File: config.mk
export PLATFORM = asap7
export DESIGN_NAME = configurable_serial_transmitter
export DESIGN_NICKNAME = d
export VERILOG_FILES = /design/src/rtl/configurable_serial_transmitter.sv
export SDC_FILE = /design/constraint.sdc
export NUM_CORES = 1
export LEC_CHECK = 0
export BUFFER_PORTS_ARGS = -buffer_cell BUFx2_ASAP7_75t_R
export CORE_ASPECT_RATIO = 1.75
export CORE_UTILIZATION = 55
export CORNER = BC
export DETAILED_ROUTE_END_ITERATION = 16
export GPL_TIMING_DRIVEN = 1
export PLACE_DENSITY_LB_ADDON = 0.12
export SLEW_MARGIN = 20
export SYNTH_ARGS = -nofsm -noshare
export SYNTH_HDL_FRONTEND = slang
export SYNTH_SLANG_ARGS = --single-unit
File: constraint.sdc
# times in ps, capacitances in fF
create_clock -name clock -period 240 [get_ports clock]
set_input_delay 24 -clock clock [delete_from_list [all_inputs] [get_ports clock]]
set_output_delay 24 -clock clock [all_outputs]
set_load 2 [all_outputs]
File: src/rtl/configurable_serial_transmitter.sv
// Configurable UART transmitter with a small word FIFO in front of the
// frame serializer. Frame: start, DATA_BITS LSB first, optional parity, stop bits.
module configurable_serial_transmitter #(
    parameter int unsigned CLOCK_HZ   = 48000000,
    parameter int unsigned BAUD       = 9600,
    parameter int unsigned DATA_BITS  = 8,
    parameter int unsigned PARITY     = 0,
    parameter int unsigned STOP_BITS  = 1,
    parameter int unsigned FIFO_DEPTH = 4
) (
    input  logic                          clock,
    input  logic                          reset,
    input  logic [DATA_BITS-1:0]          tx_data,
    input  logic                          tx_data_available,
    output logic                          tx_ready,
    output logic                          serial_tx,
    output logic                          tx_busy,
    output logic [$clog2(FIFO_DEPTH):0]   fifo_count
);

    localparam int unsigned CLOCKS_PER_BIT = CLOCK_HZ / BAUD;
    localparam int unsigned PTR_W          = $clog2(FIFO_DEPTH);
    localparam int unsigned COUNT_W        = PTR_W + 1;
    localparam int unsigned CNT_W          = 16;
    localparam int unsigned IDX_W          = 4;

    typedef enum logic [2:0] {
        IDLE,
        START,
        DATA,
        PARITY_BIT,
        STOP
    } state_t;

    logic [DATA_BITS-1:0] fifo_mem [FIFO_DEPTH];
    logic [PTR_W-1:0]     wr_ptr;
    logic [PTR_W-1:0]     rd_ptr;

    state_t               state;
    logic [CNT_W-1:0]     bit_cnt;
    logic [IDX_W-1:0]     bit_idx;
    logic                 stop_idx;
    logic [DATA_BITS-1:0] shift_reg;
    logic                 parity_reg;

    logic                 push_c;
    logic                 pop_c;
    logic                 bit_end_c;
    logic                 frame_end_c;
    logic                 active_next_c;
    logic                 parity_c;
    logic [DATA_BITS-1:0] head_c;
    logic [COUNT_W-1:0]   count_next_c;

    // Handshake, pop decision and next-cycle FIFO occupancy
    always_comb begin
        bit_end_c     = (bit_cnt == CNT_W'(CLOCKS_PER_BIT - 1));
        frame_end_c   = (state == STOP) && bit_end_c && (stop_idx == 1'(STOP_BITS - 1));
        push_c        = tx_data_available && tx_ready;
        pop_c         = (fifo_count != '0) && ((state == IDLE) || frame_end_c);
        head_c        = fifo_mem[rd_ptr];
        parity_c      = (PARITY == 1) ? ~(^head_c) : (^head_c);
        active_next_c = pop_c || !((state == IDLE) || frame_end_c);
        count_next_c  = fifo_count;
        if (push_c && !pop_c) begin
            count_next_c = fifo_count + COUNT_W'(1);
        end else if (pop_c && !push_c) begin
            count_next_c = fifo_count - COUNT_W'(1);
        end
    end

    // FIFO storage; contents need no reset since occupancy is tracked separately
    always_ff @(posedge clock) begin
        if (!reset && push_c) begin
            fifo_mem[wr_ptr] <= tx_data;
        end
    end

    // FIFO pointers, occupancy and registered status flags
    always_ff @(posedge clock) begin
        if (reset) begin
            wr_ptr     <= '0;
            rd_ptr     <= '0;
            fifo_count <= '0;
            tx_ready   <= 1'b1;
            tx_busy    <= 1'b0;
        end else begin
            if (push_c) begin
                wr_ptr <= wr_ptr + PTR_W'(1);
            end
            if (pop_c) begin
                rd_ptr <= rd_ptr + PTR_W'(1);
            end
            fifo_count <= count_next_c;
            tx_ready   <= (count_next_c != COUNT_W'(FIFO_DEPTH));
            tx_busy    <= active_next_c || (count_next_c != '0);
        end
    end

    // Frame serializer FSM with registered line output
    always_ff @(posedge clock) begin
        if (reset) begin
            state      <= IDLE;
            serial_tx  <= 1'b1;
            bit_cnt    <= '0;
            bit_idx    <= '0;
            stop_idx   <= 1'b0;
            shift_reg  <= '0;
            parity_reg <= 1'b0;
        end else begin
            case (state)
                IDLE: begin
                    bit_cnt   <= '0;
                    serial_tx <= 1'b1;
                    if (pop_c) begin
                        shift_reg  <= head_c;
                        parity_reg <= parity_c;
                        state      <= START;
                        serial_tx  <= 1'b0;
                    end
                end
                START: begin
                    if (bit_end_c) begin
                        bit_cnt   <= '0;
                        bit_idx   <= '0;
                        state     <= DATA;
                        serial_tx <= shift_reg[0];
                    end else begin
                        bit_cnt <= bit_cnt + CNT_W'(1);
                    end
                end
                DATA: begin
                    if (bit_end_c) begin
                        bit_cnt <= '0;
                        if (bit_idx == IDX_W'(DATA_BITS - 1)) begin
                            if (PARITY != 0) begin
                                state     <= PARITY_BIT;
                                serial_tx <= parity_reg;
                            end else begin
                                state     <= STOP;
                                serial_tx <= 1'b1;
                                stop_idx  <= 1'b0;
                            end
                        end else begin
                            bit_idx   <= bit_idx + IDX_W'(1);
                            shift_reg <= shift_reg >> 1;
                            serial_tx <= shift_reg[1];
                        end
                    end else begin
                        bit_cnt <= bit_cnt + CNT_W'(1);
                    end
                end
                PARITY_BIT: begin
                    if (bit_end_c) begin
                        bit_cnt   <= '0;
                        state     <= STOP;
                        serial_tx <= 1'b1;
                        stop_idx  <= 1'b0;
                    end else begin
                        bit_cnt <= bit_cnt + CNT_W'(1);
                    end
                end
                STOP: begin
                    if (bit_end_c) begin
                        bit_cnt <= '0;
                        if (frame_end_c) begin
                            if (pop_c) begin
                                shift_reg  <= head_c;
                                parity_reg <= parity_c;
                                state      <= START;
                                serial_tx  <= 1'b0;
                            end else begin
                                state     <= IDLE;
                                serial_tx <= 1'b1;
                            end
                        end else begin
                            stop_idx <= 1'b1;
                        end
                    end else begin
                        bit_cnt <= bit_cnt + CNT_W'(1);
                    end
                end
                default: begin
                    state     <= IDLE;
                    serial_tx <= 1'b1;
                    bit_cnt   <= '0;
                end
            endcase
        end
    end

endmodule

File: asap7_excerpts/config.mk
# Some lines of asap7/config.mk
# The design's config.mk overrides what is set with ?=.
export DONT_USE_CELLS          = *x1p*_ASAP7* *xp*_ASAP7*
export DONT_USE_CELLS          += SDF* ICG*
export PLACE_DENSITY ?= 0.60
export MIN_ROUTING_LAYER       ?= M2
export MIN_CLK_ROUTING_LAYER   ?= M4
export MAX_ROUTING_LAYER       ?= M7
File: asap7_excerpts/tech.lef
# Some lines of asap7/lef/asap7_tech_1x_201209.lef
LAYER M1
  TYPE ROUTING ;
  DIRECTION VERTICAL ;
  PITCH 0.036 ;
  WIDTH 0.018 ;
END M1
LAYER M2
  TYPE ROUTING ;
  DIRECTION HORIZONTAL ;
  WIDTH 0.018 ;
  PITCH 0.045 0.036 ;
END M2
LAYER M3
  TYPE ROUTING ;
  DIRECTION VERTICAL ;
  PITCH 0.036 ;
  WIDTH 0.018 ;
END M3
LAYER M4
  TYPE ROUTING ;
  DIRECTION HORIZONTAL ;
  PITCH 0.048 ;
  WIDTH 0.024 ;
END M4
LAYER M5
  TYPE ROUTING ;
  DIRECTION VERTICAL ;
  PITCH 0.048 ;
  WIDTH 0.024 ;
END M5
LAYER M6
  TYPE ROUTING ;
  DIRECTION HORIZONTAL ;
  PITCH 0.064 ;
  WIDTH 0.032 ;
END M6
LAYER M7
  TYPE ROUTING ;
  DIRECTION VERTICAL ;
  PITCH 0.064 ;
  WIDTH 0.032 ;
  TYPE ROUTING ;
  DIRECTION VERTICAL ;
END M7
# Some lines of asap7/lef/asap7sc7p5t_28_R_1x_220121a.lef
SITE asap7sc7p5t
  CLASS CORE ;
  SIZE 0.054 BY 0.270 ;
END asap7sc7p5t
File: asap7_excerpts/setRC.tcl
# Some lines of asap7/setRC.tcl
# Resistance in kohm and capacitance in fF, per um of wire. Final timing uses extracted values instead.
set_layer_rc -layer M2 -resistance 4.62311E-02 -capacitance 1.84542E-01
set_layer_rc -layer M3 -resistance 3.63251E-02 -capacitance 1.53955E-01
set_layer_rc -layer M4 -resistance 2.03083E-02 -capacitance 1.89434E-01
set_layer_rc -layer M5 -resistance 1.93005E-02 -capacitance 1.71593E-01
set_layer_rc -layer M6 -resistance 1.18619E-02 -capacitance 1.76146E-01
set_layer_rc -layer M7 -resistance 1.25311E-02 -capacitance 1.47030E-01
set_wire_rc -signal -resistance 3.23151E-02 -capacitance 1.73323E-01
set_wire_rc -clock -resistance 5.13971E-02 -capacitance 1.44549E-01
File: asap7_excerpts/cells.lib
/* Excerpt of the cell library that the flow read, with its values unchanged. It holds, for a
   selection of cell families, the type with the most total area after synthesis (run 1). It also
   covers part of the worst setup path after synthesis (run 1). Delay tables are given for some arcs
   of that path. Further tables are examples, with their first few index points only. Units and
   nominal conditions, the same in each file, are given once. Everything else is left out. */
/* asap7/lib/NLDM/asap7sc7p5t_OA_RVT_FF_nldm_211120.lib.gz */
library (asap7sc7p5t_OA_RVT_FF_nldm_211120) {
  delay_model : table_lookup;
  capacitive_load_unit (1,ff);
  leakage_power_unit : "1pW";
  time_unit : "1ps";
  voltage_unit : "1V";
  nom_temperature : 0;
  nom_voltage : 0.77;
  operating_conditions (PVT_0P77V_0C) {
    process : 1;
    temperature : 0;
    voltage : 0.77;
  }
  cell (OA21x2_ASAP7_75t_R) {
    area : 0.10206;
    leakage_power () {
      value : 118.393;
    }
    pin (Y) {
      direction : output;
      function : "(A1 * B) + (A2 * B)";
    }
    pin (A1) {
      direction : input;
      capacitance : 0.618357;
      rise_capacitance : 0.61012;
      fall_capacitance : 0.618357;
    }
    pin (A2) {
      direction : input;
      capacitance : 0.64849;
      rise_capacitance : 0.64849;
      fall_capacitance : 0.648421;
    }
    pin (B) {
      direction : input;
      capacitance : 0.636321;
      rise_capacitance : 0.636321;
      fall_capacitance : 0.629252;
    }
  }
}
/* asap7/lib/NLDM/asap7sc7p5t_SIMPLE_RVT_FF_nldm_211120.lib.gz */
library (asap7sc7p5t_SIMPLE_RVT_FF_nldm_250407) {
  lu_table_template (delay_template_7x7) {
    variable_1 : input_net_transition;
    variable_2 : total_output_net_capacitance;
  }
  power_lut_template (power_template_7x7) {
    variable_1 : input_transition_time;
    variable_2 : total_output_net_capacitance;
  }
  cell (NAND2x1_ASAP7_75t_R) {
    area : 0.08748;
    cell_leakage_power : 73.0228;
    leakage_power () {
      value : 73.0228;
    }
    pin (Y) {
      direction : output;
      function : "(!A) + (!B)";
      internal_power () {
        related_pin : "B";
        rise_power (power_template_7x7) {
          index_1 ("5, 10, 20");
          index_2 ("0.72, 1.44");
          values ( \
            "0.258992, 0.283162", \
            "0.236216, 0.257186", \
            "0.228164, 0.240709" \
          );
        }
      }
    }
    pin (A) {
      direction : input;
      capacitance : 1.07898;
      rise_capacitance : 1.07898;
      fall_capacitance : 1.04531;
    }
    pin (B) {
      direction : input;
      capacitance : 1.08055;
      rise_capacitance : 1.07894;
      fall_capacitance : 1.08055;
    }
  }
  cell (OR3x1_ASAP7_75t_R) {
    area : 0.08748;
    pin (Y) {
      direction : output;
      function : "(A) + (B) + (C)";
      timing () {
        related_pin : "C";
        timing_sense : positive_unate;
        timing_type : combinational;
        cell_fall (delay_template_7x7) {
          index_1 ("5, 10, 20, 40, 80, 160, 320");
          index_2 ("0.72, 1.44, 2.88, 5.76, 11.52, 23.04, 46.08");
          values ( \
            "19.7481, 22.3152, 26.5745, 33.9556, 47.627, 74.3527, 127.546", \
            "20.6325, 23.1986, 27.4568, 34.8433, 48.5186, 75.2448, 128.466", \
            "22.3352, 24.8895, 29.1497, 36.5426, 50.231, 76.9363, 130.167", \
            "24.8863, 27.5249, 31.9081, 39.4055, 53.1461, 79.8719, 133.097", \
            "28.8688, 31.6153, 36.1276, 43.787, 57.6517, 84.5071, 137.781", \
            "35.5537, 38.5003, 43.2339, 51.0964, 65.1403, 92.0723, 145.468", \
            "46.9844, 50.262, 55.4162, 63.687, 78.1133, 105.19, 158.615" \
          );
        }
      }
    }
    pin (A) {
      direction : input;
      capacitance : 0.653695;
      rise_capacitance : 0.653695;
      fall_capacitance : 0.652467;
    }
    pin (B) {
      direction : input;
      capacitance : 0.613187;
      rise_capacitance : 0.60146;
      fall_capacitance : 0.613187;
    }
    pin (C) {
      direction : input;
      capacitance : 0.646268;
      rise_capacitance : 0.633163;
      fall_capacitance : 0.646268;
    }
  }
  cell (XOR2x2_ASAP7_75t_R) {
    area : 0.16038;
    pin (Y) {
      direction : output;
      function : "(A * !B) + (!A * B)";
      timing () {
        related_pin : "B";
        timing_sense : non_unate;
        timing_type : combinational;
        cell_rise (delay_template_7x7) {
          index_1 ("5, 10, 20, 40, 80, 160, 320");
          index_2 ("1.44, 2.88, 5.76, 11.52, 23.04, 46.08, 92.16");
          values ( \
            "23.7563, 26.3745, 30.8549, 38.8895, 54.2573, 84.6917, 145.422", \
            "25.3921, 28.0178, 32.4869, 40.5247, 55.8974, 86.3347, 147.082", \
            "28.3523, 30.9757, 35.4471, 43.4804, 58.8523, 89.293, 150.045", \
            "32.7811, 35.3928, 39.8584, 47.8967, 63.2699, 93.7107, 154.458", \
            "39.2371, 41.8523, 46.3264, 54.3679, 69.7531, 100.177, 160.907", \
            "48.7828, 51.403, 55.8866, 63.9474, 79.327, 109.777, 170.522", \
            "63.5591, 66.2051, 70.6985, 78.7952, 94.2042, 124.651, 185.44" \
          );
        }
      }
    }
    pin (A) {
      direction : input;
      capacitance : 0.995826;
      rise_capacitance : 0.918719;
      fall_capacitance : 0.995826;
    }
    pin (B) {
      direction : input;
      capacitance : 1.08174;
      rise_capacitance : 1.08174;
      fall_capacitance : 1.0752;
    }
  }
}
/* asap7/lib/NLDM/asap7sc7p5t_SEQ_RVT_FF_nldm_220123.lib */
library (asap7sc7p5t_SEQ_RVT_FF_nldm_220123) {
  power_lut_template (passive_power_template_7x1) {
    variable_1 : input_transition_time;
  }
  cell (DFFHQNx1_ASAP7_75t_R) {
    area : 0.2916;
    leakage_power () {
      value : 150.698;
    }
    pin (QN) {
      direction : output;
      function : "IQN";
    }
    pin (CLK) {
      direction : input;
      capacitance : 0.52201;
      rise_capacitance : 0.517449;
      fall_capacitance : 0.52201;
      internal_power () {
        when : "(!D * !QN)";
        fall_power (passive_power_template_7x1) {
          index_1 ("5, 10, 20");
          values ( \
            "0.729938, 0.724046, 0.718802" \
          );
        }
      }
    }
    pin (D) {
      direction : input;
      capacitance : 0.62135;
      rise_capacitance : 0.62135;
      fall_capacitance : 0.619256;
    }
    ff (IQN,IQNN) {
      clocked_on : "CLK";
      next_state : "!D";
    }
  }
}
Word-level counts from Yosys, hierarchy flattened
Memory sizes are Yosys's and may differ from the RTL's. A register that Yosys moved wholly into a read port is not among the register bits.
Index checks and enable logic that the tools add are counted.

cells by class
  add/sub/neg operators = 6
  reduce and logical (&&, ||, !) cells = 27
  bitwise logic cells = 2
  equal/unequal tests = 16
  multiplexer cells = 39

operator list
  kind                                             count
  two-way mux 8 bit                                5
  two-way mux 3 bit                                9
  case mux 8 bit (3 select lines)                  1
  inequality test 2 bit, second input constant     9
  adder 16 x 1 -> 16 bit, second input constant    1
  == test 16 x 13 -> 1 bit, second input constant  1
  two-way mux 1 bit                                15
  case mux 3 bit (5 select lines)                  1
  two-way mux 4 bit                                3
  nonzero test 3 bit                               4
  AND reduction 5 bit                              2
  case mux 4 bit (2 select lines)                  1
  logical AND 1 bit                                7
  AND reduction 7 bit                              1
  == test 3 x 2 -> 1 bit, second input constant    2
  AND reduction 6 bit                              1
  case mux 1 bit (5 select lines)                  1
  adder 2 x 1 -> 2 bit, second input constant      2
  adder 4 x 1 -> 4 bit, second input constant      1
  == test 4 x 3 -> 1 bit, second input constant    1
  logical NOT 1 bit                                4
  two-way mux 2 bit                                2
  AND reduction 4 bit                              1
  OR reduction 4 bit                               1
  11 further kinds                                 14

storage, ports and cells
  memory bits (writable) = 32
  logic and storage cells = 102
  flip-flop bits (word level) = 42
  memories kept = 1

memory list
  memory    words  width  read ports  clocked after memory_dff  write ports  line  text
  fifo_mem  4      8      1           1                         1            35    logic [DATA_BITS-1:0] fifo_mem [FIFO_DEPTH];

Logic depth before layout (Yosys ltp)
Gate-level depths: netlist (run 1).

  word-level depth = 10
  mapped depth = 8
  depth with buffers taken out = 6

Least setup slack after synthesis (run 1)
Ideal clock, no wire load.

  path type = register to register
  start point = reg bit_cnt[1]
  end point = reg bit_cnt[15]
  cell stages (with the launch flop) = 7
  setup slack = -2.2 ps
  period minus slack after synthesis = 242.2 ps
  library setup time = 14.9 ps
  data arrival time = 227.3 ps
  buffers on the path = 0
  path through = DFFHQNx1 > OR5x1 > OR5x1 > OR3x1 > OR3x1 > XOR2x2 > AND2x4

on the way
  cells in the longest elaborated chain, start to end = 2

ends and longest elaborated chain
  what                                                            line  text
  from (decl)                                                     40    logic [CNT_W-1:0] bit_cnt;
  from (signal assigned)                                          129   bit_cnt <= bit_cnt + CNT_W'(1);
  from (signal assigned)                                          150   bit_cnt <= bit_cnt + CNT_W'(1);
  from (signal assigned)                                          160   bit_cnt <= bit_cnt + CNT_W'(1);
  branches (longest 2 deep; another with adder 16 x 1 -> 16 bit)  -

Parallel ways; which one is timed is not known.
A chain may end at the register's enable or synchronous reset.

Final worst setup path (run 1)
  start point = reg bit_cnt[4]
  end point = reg bit_cnt[15]

The elaborated chain is that of the path after synthesis.

Use of the excerpt's cells after synthesis (run 1)
instances and area
  cell type         count  area of all instances (um^2)
  DFFHQNx1          76     22.162
  NAND2x1           65     5.686
  OA21x2            42     4.287
  OR3x1             25     2.187
  XOR2x2            3      0.481
  other types (21)  214    18.954
  all cells         425    53.756

Cell delays on the worst setup path before layout (run 1)
Ideal clock, no wire load.

launch
  path type = register to register
  clock arrival at the launching flip-flop = 0.0 ps

arc by arc
  cell type  arc        edges         slew at the input (ps)  load capacitance (fF)  cell delay (ps)  output arrival (ps)
  DFFHQNx1   CLK to QN  rise to fall  0.0                     4.69                   45.6             45.6
  OR5x1      B to Y     fall to fall  33.2                    3.92                   44.8             90.4
  OR5x1      D to Y     fall to fall  27.8                    2.90                   43.1             133.5
  OR3x1      C to Y     fall to fall  22.8                    2.90                   29.6             163.0
  OR3x1      C to Y     fall to fall  19.2                    1.68                   25.5             188.5
  XOR2x2     B to Y     fall to rise  13.5                    1.09                   25.8             214.3
  AND2x4     B to Y     rise to rise  8.0                     0.62                   13.0             227.3

end of the path
  data arrival time = 227.3 ps
  required time = 225.1 ps
  setup slack = -2.2 ps

==> key figures, run 1 <==
Floorplanning
  – Initial Utilization: a little under three fifths
  – Chip Height: ~15 um
  – Die area: 143 um^2
  – Core Rows: 48
  – Core area: 95.9 um^2
  – Top Ports: 17
  – DIE WIDTH: 9.47 um

Clock tree
  – Clk pin slew, worst setup/hold paths: ~17 ps
  – TritonCTS Buffers: 9
  – CTS tree: done
  – Clock Path Buffers: 2
  – Clock sinks: 76
  – Post-CTS Setup Bufs: 0
  – Root Buffer: BUFx4
  – H-tree depth: 3
  – Clock latency at the later pin of the worst-skew pair: 47 ps

Drt
  – Drt wl/cell: 1.54 um
  – M3 wire len: 504 um
  – Initial DRC Count: 50
  – M4 wire len: about 32 um
  – Post-route ant nets: 0
  – Detailed Route WL: approximately 870 um
  – DRC violations left: 0
  – Router iterations before antenna repair: 3
  – Via Count: 3581
  – Via/cell ratio: between 6 and 7
  – M2 Wirelength: 316 um

Setup path
  – FF-to-FF Start: bit_cnt[4]
  – CP Launch Type: flop
  – CP endpoint kind: flop
  – Largest delay share family, worst path: simple AND/OR/NAND/NOR gates
  – Crit path cell chain: OR5x1 > OR5x1 > OR3x1 > OR3x1 > XOR2x2 > AND2x4
  – CP Buf/Inv Count: 0
  – Reg2reg path depth: 6
  – CP peak stage delay: 44 ps
  – Critical Path Start: bit_cnt[4]
  – CP Data Required Time: 280 ps
  – Crit-path max FO: 4
  – Critical Path AT: 268 ps
  – Slowest-stage cell, CP: DFFHQNx1
  – WS Path Type: flop to flop
  – Critical path depth: 6

Timing
  – Rel. slew slack: 59.3%
  – Max Slew Vio Count: 0
  – Setup TNS Final: 0 ps
  – Final WS setup: ~12 ps
  – Fin crit period: 228 ps
  – Clk_skew: 2.77 ps
  – # setup viols final: 0
  – Hold Violations, Final: 0
  – RSZ-0062 raised after global routing: no
  – Max Clk Rate: 4.38 GHz
  – Tcrit/Tclk final: a little over nine tenths
  – Worst-margin pin slew: 130 ps

Yosys
  – Top cells by count, synth: 76 x DFFHQNx1, 65 x NAND2x1, 42 x OA21x2, 39 x INVx1, 30 x OA211x2
  – Cells after synthesis: 425
  – Mean Syn Cell Area: 0.126 um^2
  – Flops & latches, synth: between 70 and 80
  – Cell Area, Synth: 53.8 um^2
  – Cell with the most instances after synthesis: DFFHQNx1
  – Syn. warnings: 1
  – Main flop type after synthesis: DFFHQNx1
  – Top cells by area, synth: DFFHQNx1 41%, NAND2x1 11%, OA21x2 8.0%, OA211x2 6.5%, OR3x1 4.1%
  – Syn nets: 436
  – Synth unique cells: 26
  – FFs w/ async S/R, synth: 0%
  – Top-area cell type share of the netlist area: 41.2%
  – Sequential share of the synthesized area: 41.2%
  – Post-synth top area cell: DFFHQNx1

Hold path
  – Hold depth: 3
  – Worst Hold Launch: tx_data[2]
  – Worst hold path class: primary input to flop

Finish
  – Fraction of layout cells with a size suffix above 1: 37.4%
  – Total Nets Final: 476
  – Number of flip-flops in the largest register: 32
  – Ant. Diodes: 0
  – Filler instances: 541
  – Layout area overhead: 13.1%

Pwr
  – Sequential Power Share: 43.9%
  – Total power draw: between 1.5 and 2 mW
  – Cell-internal power: 1.20 mW
  – Worst vdd ir: approximately 6.2 mV
  – Clock Power Share: 19.5%
  – Comb pwr share: ~37%
  – PD cells: 28300 nW/um^2
  – Leakage: between 30 and 40 nW
  – Switch Pwr: 0.518 mW
  – Sw Share: 30.1%

Job
  – Max_cap viols: 0

Global routing
  – Largest net degree at the start of global routing: 28
  – Number of global-route vias before repair: 3485
  – Gr usage total: 7.82%
  – Total grt overflow: 0
  – Wire length of the first global-routing pass: 1.43 mm

Place
  – GP Congestion: ~0.55
  – Dpl ws: between 8 and 9 ps
  – Final HPWL DP: 643 um
  – IO Port Bufs: 16

Status
  – Status: complete, no violations
-- layout by cell type (no fill, tap or decap), drive strengths merged --
| master | instances |
|---|---|
| DFFHQN | 76 |
| BUF | 70 |
| NAND2 | 65 |
| OA21 | 42 |
| INV | 39 |
| OA211 | 30 |
| OR3 | 25 |
| AND3 | 21 |
| AO21 | 17 |
| AND2 | 17 |
| NOR2 | 14 |
| OR2 | 10 |
| AND4 | 9 |
| OAI21 | 9 |
| OR4 | 7 |
| XNOR2 | 4 |
| AOI21 | 4 |
| OR5 | 3 |
| XOR2 | 3 |
| AND5 | 2 |
| NOR3 | 1 |
| NAND3 | 1 |
| AOI211 | 1 |
-- per-stage QoR --
| stage | cells | util, % | cell area [um^2] | hold WS, ps |
|---|---|---|---|---|
| 6_report | 566 | 63.4 | 60.8 | 6.07 |
| 4_1_cts | 566 | 63.4 | 60.8 | 5.20 |
| 2_1_floorplan | 425 | - | 53.8 | 29.6 |
| 5_1_grt | 566 | 63.4 | 60.8 | 3.77 |
| 3_3_place_gp | 540 | 60.8 | 58.3 | 43.3 |
| 3_5_place_dp | 540 | 60.8 | 58.3 | 43.3 |
-- worst reg2reg max path, stage delays in order, from the launching register on --
cell	delay [ps]
DFFHQNx1	44
OR5x1	38
OR5x1	43
OR3x1	32
OR3x1	27
XOR2x2	26
AND2x4	13
-- timing repair --
item	4_1_cts	5_1_grt
hold buffers	10	0
gates resized for setup	0	0
endpoints found under the hold margin	34	0
-- layer usage --
layer	vias to the layer above	track usage (%)	part of all wire (%)
M1	1523	-	-
M2	1940	14.2	36
M3	95	18.5	58
M4	23	2.18	3.7
M5	0	2.59	2.3
M6	0	0	0
M7	-	0	0
-- kinds of logic (layout without fill, tap and decap cells) --
group,count (synthesis),after routing,share of synthesized area (%)
buffers and inverters,64,109,6.73
AO/OA/AOI/OAI,103,103,20.4
XOR/XNOR,7,7,2.09
AND/OR/NAND/NOR,175,175,29.6
flip-flops,76,76,41.2
-- power groups by stage --
stage          registers [mW]  logic [mW]  clock network, mW
3_3_place_gp            0.773       0.620                  0
2_1_floorplan           0.765       0.572                  0
6_report                0.755       0.630              0.335
4_1_cts                 0.757       0.630              0.337
5_1_grt                 0.762       0.656              0.350
3_5_place_dp            0.774       0.624                  0
-- area by class of cell --
cell class | count | area [um^2] | area share (%)
Multi-Input combinational cell | 285 | 28.0 | 46.0
Sequential cell | 76 | 22.2 | 36.5
Timing Repair Buffer | 54 | 4.34 | 7.15
Tap cell | 96 | 2.80 | 4.61
Clock buffer | 16 | 1.79 | 2.95
Inverter | 39 | 1.71 | 2.81
-- final timing paths --
| kind | end | slack [ps] |
|---|---|---|
| setup / recovery | bit_cnt[15] | 12 |
| hold / removal | fifo_mem[1][2] | 6 |
| setup reg to reg | bit_cnt[15] | 12 |
| hold reg to reg | shift_reg[7] | 44 |
No activity file was read; power rests on OpenSTA's default activity.
==> run 2: changes to the inputs <==
Settings changed: CAP_MARGIN from default to 20, CORE_ASPECT_RATIO 1.75 to 1.1, CORE_UTILIZATION 55 to 66.
Clock period 240 ps to 280 ps, I/O delays scaled along.
==> run 2 against run 1 <==
Net effect: clock skew rose by 0.82 ps; clock power down 8.7%; die area shrank 15%; maximum frequency is 7.5% lower; setup slack improved by 21 ps.
==> key figures, run 2 (synthesis gave the netlist of run 1 again) <==
Finish
  – Ant. Diodes: 0 (unchanged)
  – Filler instances: 403 (-26%)
  – Commonest non-fill, non-tap cell in the layout: DFFHQNx1
  – Total Nets Final: 456 (-4.2%)
  – Register area: 22.2 um^2 (unchanged)
  – Layout area overhead: 8.57%
  – Fraction of layout cells with a size suffix above 1: 34.7% (-2.8 points)
  – Final cell count without fillers: 518 (-8.5%)
  – Final core utilization: 74.5% (+11 points)
  – Commonest cells after routing, fill and taps aside: 76 x DFFHQNx1, 65 x NAND2x1, 42 x OA21x2
  – Area of the multi-input gates: 28.0 um^2 (unchanged)
  – Number of flip-flops in the largest register: 32 (unchanged)

Floorplanning
  – Core Rows: 34 (-29%)
  – DIE WIDTH: 10.6 um (+12%)
  – Core area: 78.3 um^2 (-18%)
  – Top Ports: 17 (unchanged)
  – Chip Height: 11.5 um (-24%)
  – Initial Utilization: 68.6% (+13 points)
  – Die area: 122 um^2 (-15%)

Clock tree
  – Clock Path Buffers: 2 (unchanged)
  – Hold buffer count at CTS: 9 (-1)
  – Clock sinks: 76 (unchanged)
  – CTS tree: done
  – Root Buffer: BUFx2
  – Clk pin slew, worst setup/hold paths: 28 ps (+11 ps)
  – Post-CTS Setup Bufs: 0 (unchanged)
  – Clock latency at the later pin of the worst-skew pair: 47 ps (about the same)
  – TritonCTS Buffers: 9 (unchanged)
  – Post_cts resized: 0 (unchanged)
  – H-tree depth: 3 (unchanged)

Timing
  – Final WS setup: 33.1 ps (+21.4 ps)
  – # setup viols final: 0 (unchanged)
  – Worst-margin pin slew: 130 ps (-0.0791 ps)
  – RSZ-0062 raised after global routing: no
  – Tcrit/Tclk final: 88.2% (-7.0 points)
  – Clk_skew: 3.59 ps (+0.818 ps)
  – Setup TNS Final: 0 ps (unchanged)
  – Max Slew Vio Count: 0 (unchanged)
  – Fin crit period: 247 ps (+18.6 ps)
  – Hold Violations, Final: 0 (unchanged)
  – Max Clk Rate: 4.05 GHz (-7.5%)
  – Rel. slew slack: 59.4% (about the same)

Setup path
  – FF-to-FF Start: bit_cnt[2]
  – Crit-path max FO: 5 (+1)
  – WS Path Type: flop to flop
  – CP Data Required Time: 319 ps (+40 ps)
  – Worst reg2reg setup slack: 33 ps (+21 ps)
  – Reg2reg path depth: 6 (unchanged)
  – Critical Path Start: bit_cnt[2]
  – CP Launch Type: flop
  – CP endpoint kind: flop
  – Worst reg2reg path endpoint: bit_cnt[15]
  – Critical Path AT: 286 ps (+18 ps)

Pwr
  – Total power draw: 1.49 mW (-13%)
  – Worst vdd ir: 5.54 mV (-11%)
  – Leakage: 37.1 nW (-7.0%)
  – PD cells: 25500 nW/um^2 (-9.8%)

Global routing
  – Total grt overflow: 0 (unchanged)
  – Wire length of the first global-routing pass: 1.42 mm (-0.77%)
  – Largest net degree at the start of global routing: 28 (unchanged)
  – Number of global-route vias before repair: 3234 (-7.2%)
  – Gr usage total: 8.86% (+1.0 points)

Place
  – Inst Count DP: 492 (-8.9%)
  – Final HPWL DP: 564 um (-12%)
  – Dpl ws: 33.1 ps (+24.3 ps)
  – IO Port Bufs: 16 (unchanged)
  – GP Congestion: 0.574 (+3.8%)

Hold path
  – Hold depth: 3 (unchanged)
  – Hold Path End: fifo_mem[0][4]
  – Worst hold path class: primary input to flop
  – Worst Hold Launch: tx_data[4]

Drt
  – Via/cell ratio: 6.93 (+9.6%)
  – Detailed Route WL: 846 um (-3.1%)
  – Initial DRC Count: 100 (+100%)
  – Drt wl/cell: 1.63 um (+5.9%)
  – Router iterations before antenna repair: 4 (+1)
  – Via Count: 3592 (+0.31%)
  – DRC violations left: 0 (unchanged)
  – Post-route ant nets: 0 (unchanged)

Status
  – Status: complete, no violations

Job
  – Max_cap viols: 0 (unchanged)
[run 2: cell count changes in the layout (fill, tap and decap cells not counted)]
cell	change
BUFx24	+1
BUFx3	-20
BUFx4	-9
INVx3	+1
BUFx4f	+1
BUFx2	+6
[run 2: power breakdown]
part           internal [mW]  switching [mW]  leakage [nW]
clock                  0.162           0.145          1.57
sequential             0.575          0.0762          11.6
combinational          0.298           0.233          24.0
total                   1.03           0.454          37.1
[run 2: per-layer routing]
metal / wire length (um) / GRT usage [%] / vias to the layer above
M1: - / - / 1483
M2: 332 / 20.4 / 1938
M3: 429 / 17.6 / 150
M4: 69 / 2.83 / 21
M5: 15 / 2.39 / 0
M6: 0 / 0 / 0
M7: 0 / 0 / -
[run 2: worst max path at each step]
stage | endpoint | slack (ps) | cells past startpoint
2_1_floorplan | bit_cnt[15] | 38 | 6
3_3_place_gp | bit_cnt[15] | 35 | 6
3_5_place_dp | bit_cnt[15] | 33 | 6
4_1_cts | bit_cnt[15] | 34 | 6
5_1_grt | bit_cnt[15] | 27 | 6
6_report | bit_cnt[15] | 33 | 6
[run 2: through the flow]
step / hold WS [ps] / instance area, um^2
3_5_place_dp: 43.0 / 55.7
6_report: 8.21 / 58.4
2_1_floorplan: 33.6 / 53.8
3_3_place_gp: 42.3 / 55.7
4_1_cts: 2.61 / 58.3
5_1_grt: 4.63 / 58.4
[run 2: layout make-up]
class / instances / share of cell area [%]
Clock inverter: 1 / 0.125
Clock buffer: 15 / 3.20
Inverter: 39 / 2.92
Multi-Input combinational cell: 285 / 47.9
Sequential cell: 76 / 38.0
Timing Repair Buffer: 34 / 4.45
Tap cell: 68 / 3.40
[run 2: worst max-delay path, stage by stage (launching register included)]
cell and delay (ps):
DFFHQNx1 51, OR5x1 47, OR5x1 44, OR3x1 31, OR3x1 26, XOR2x2 26
AND2x4 13
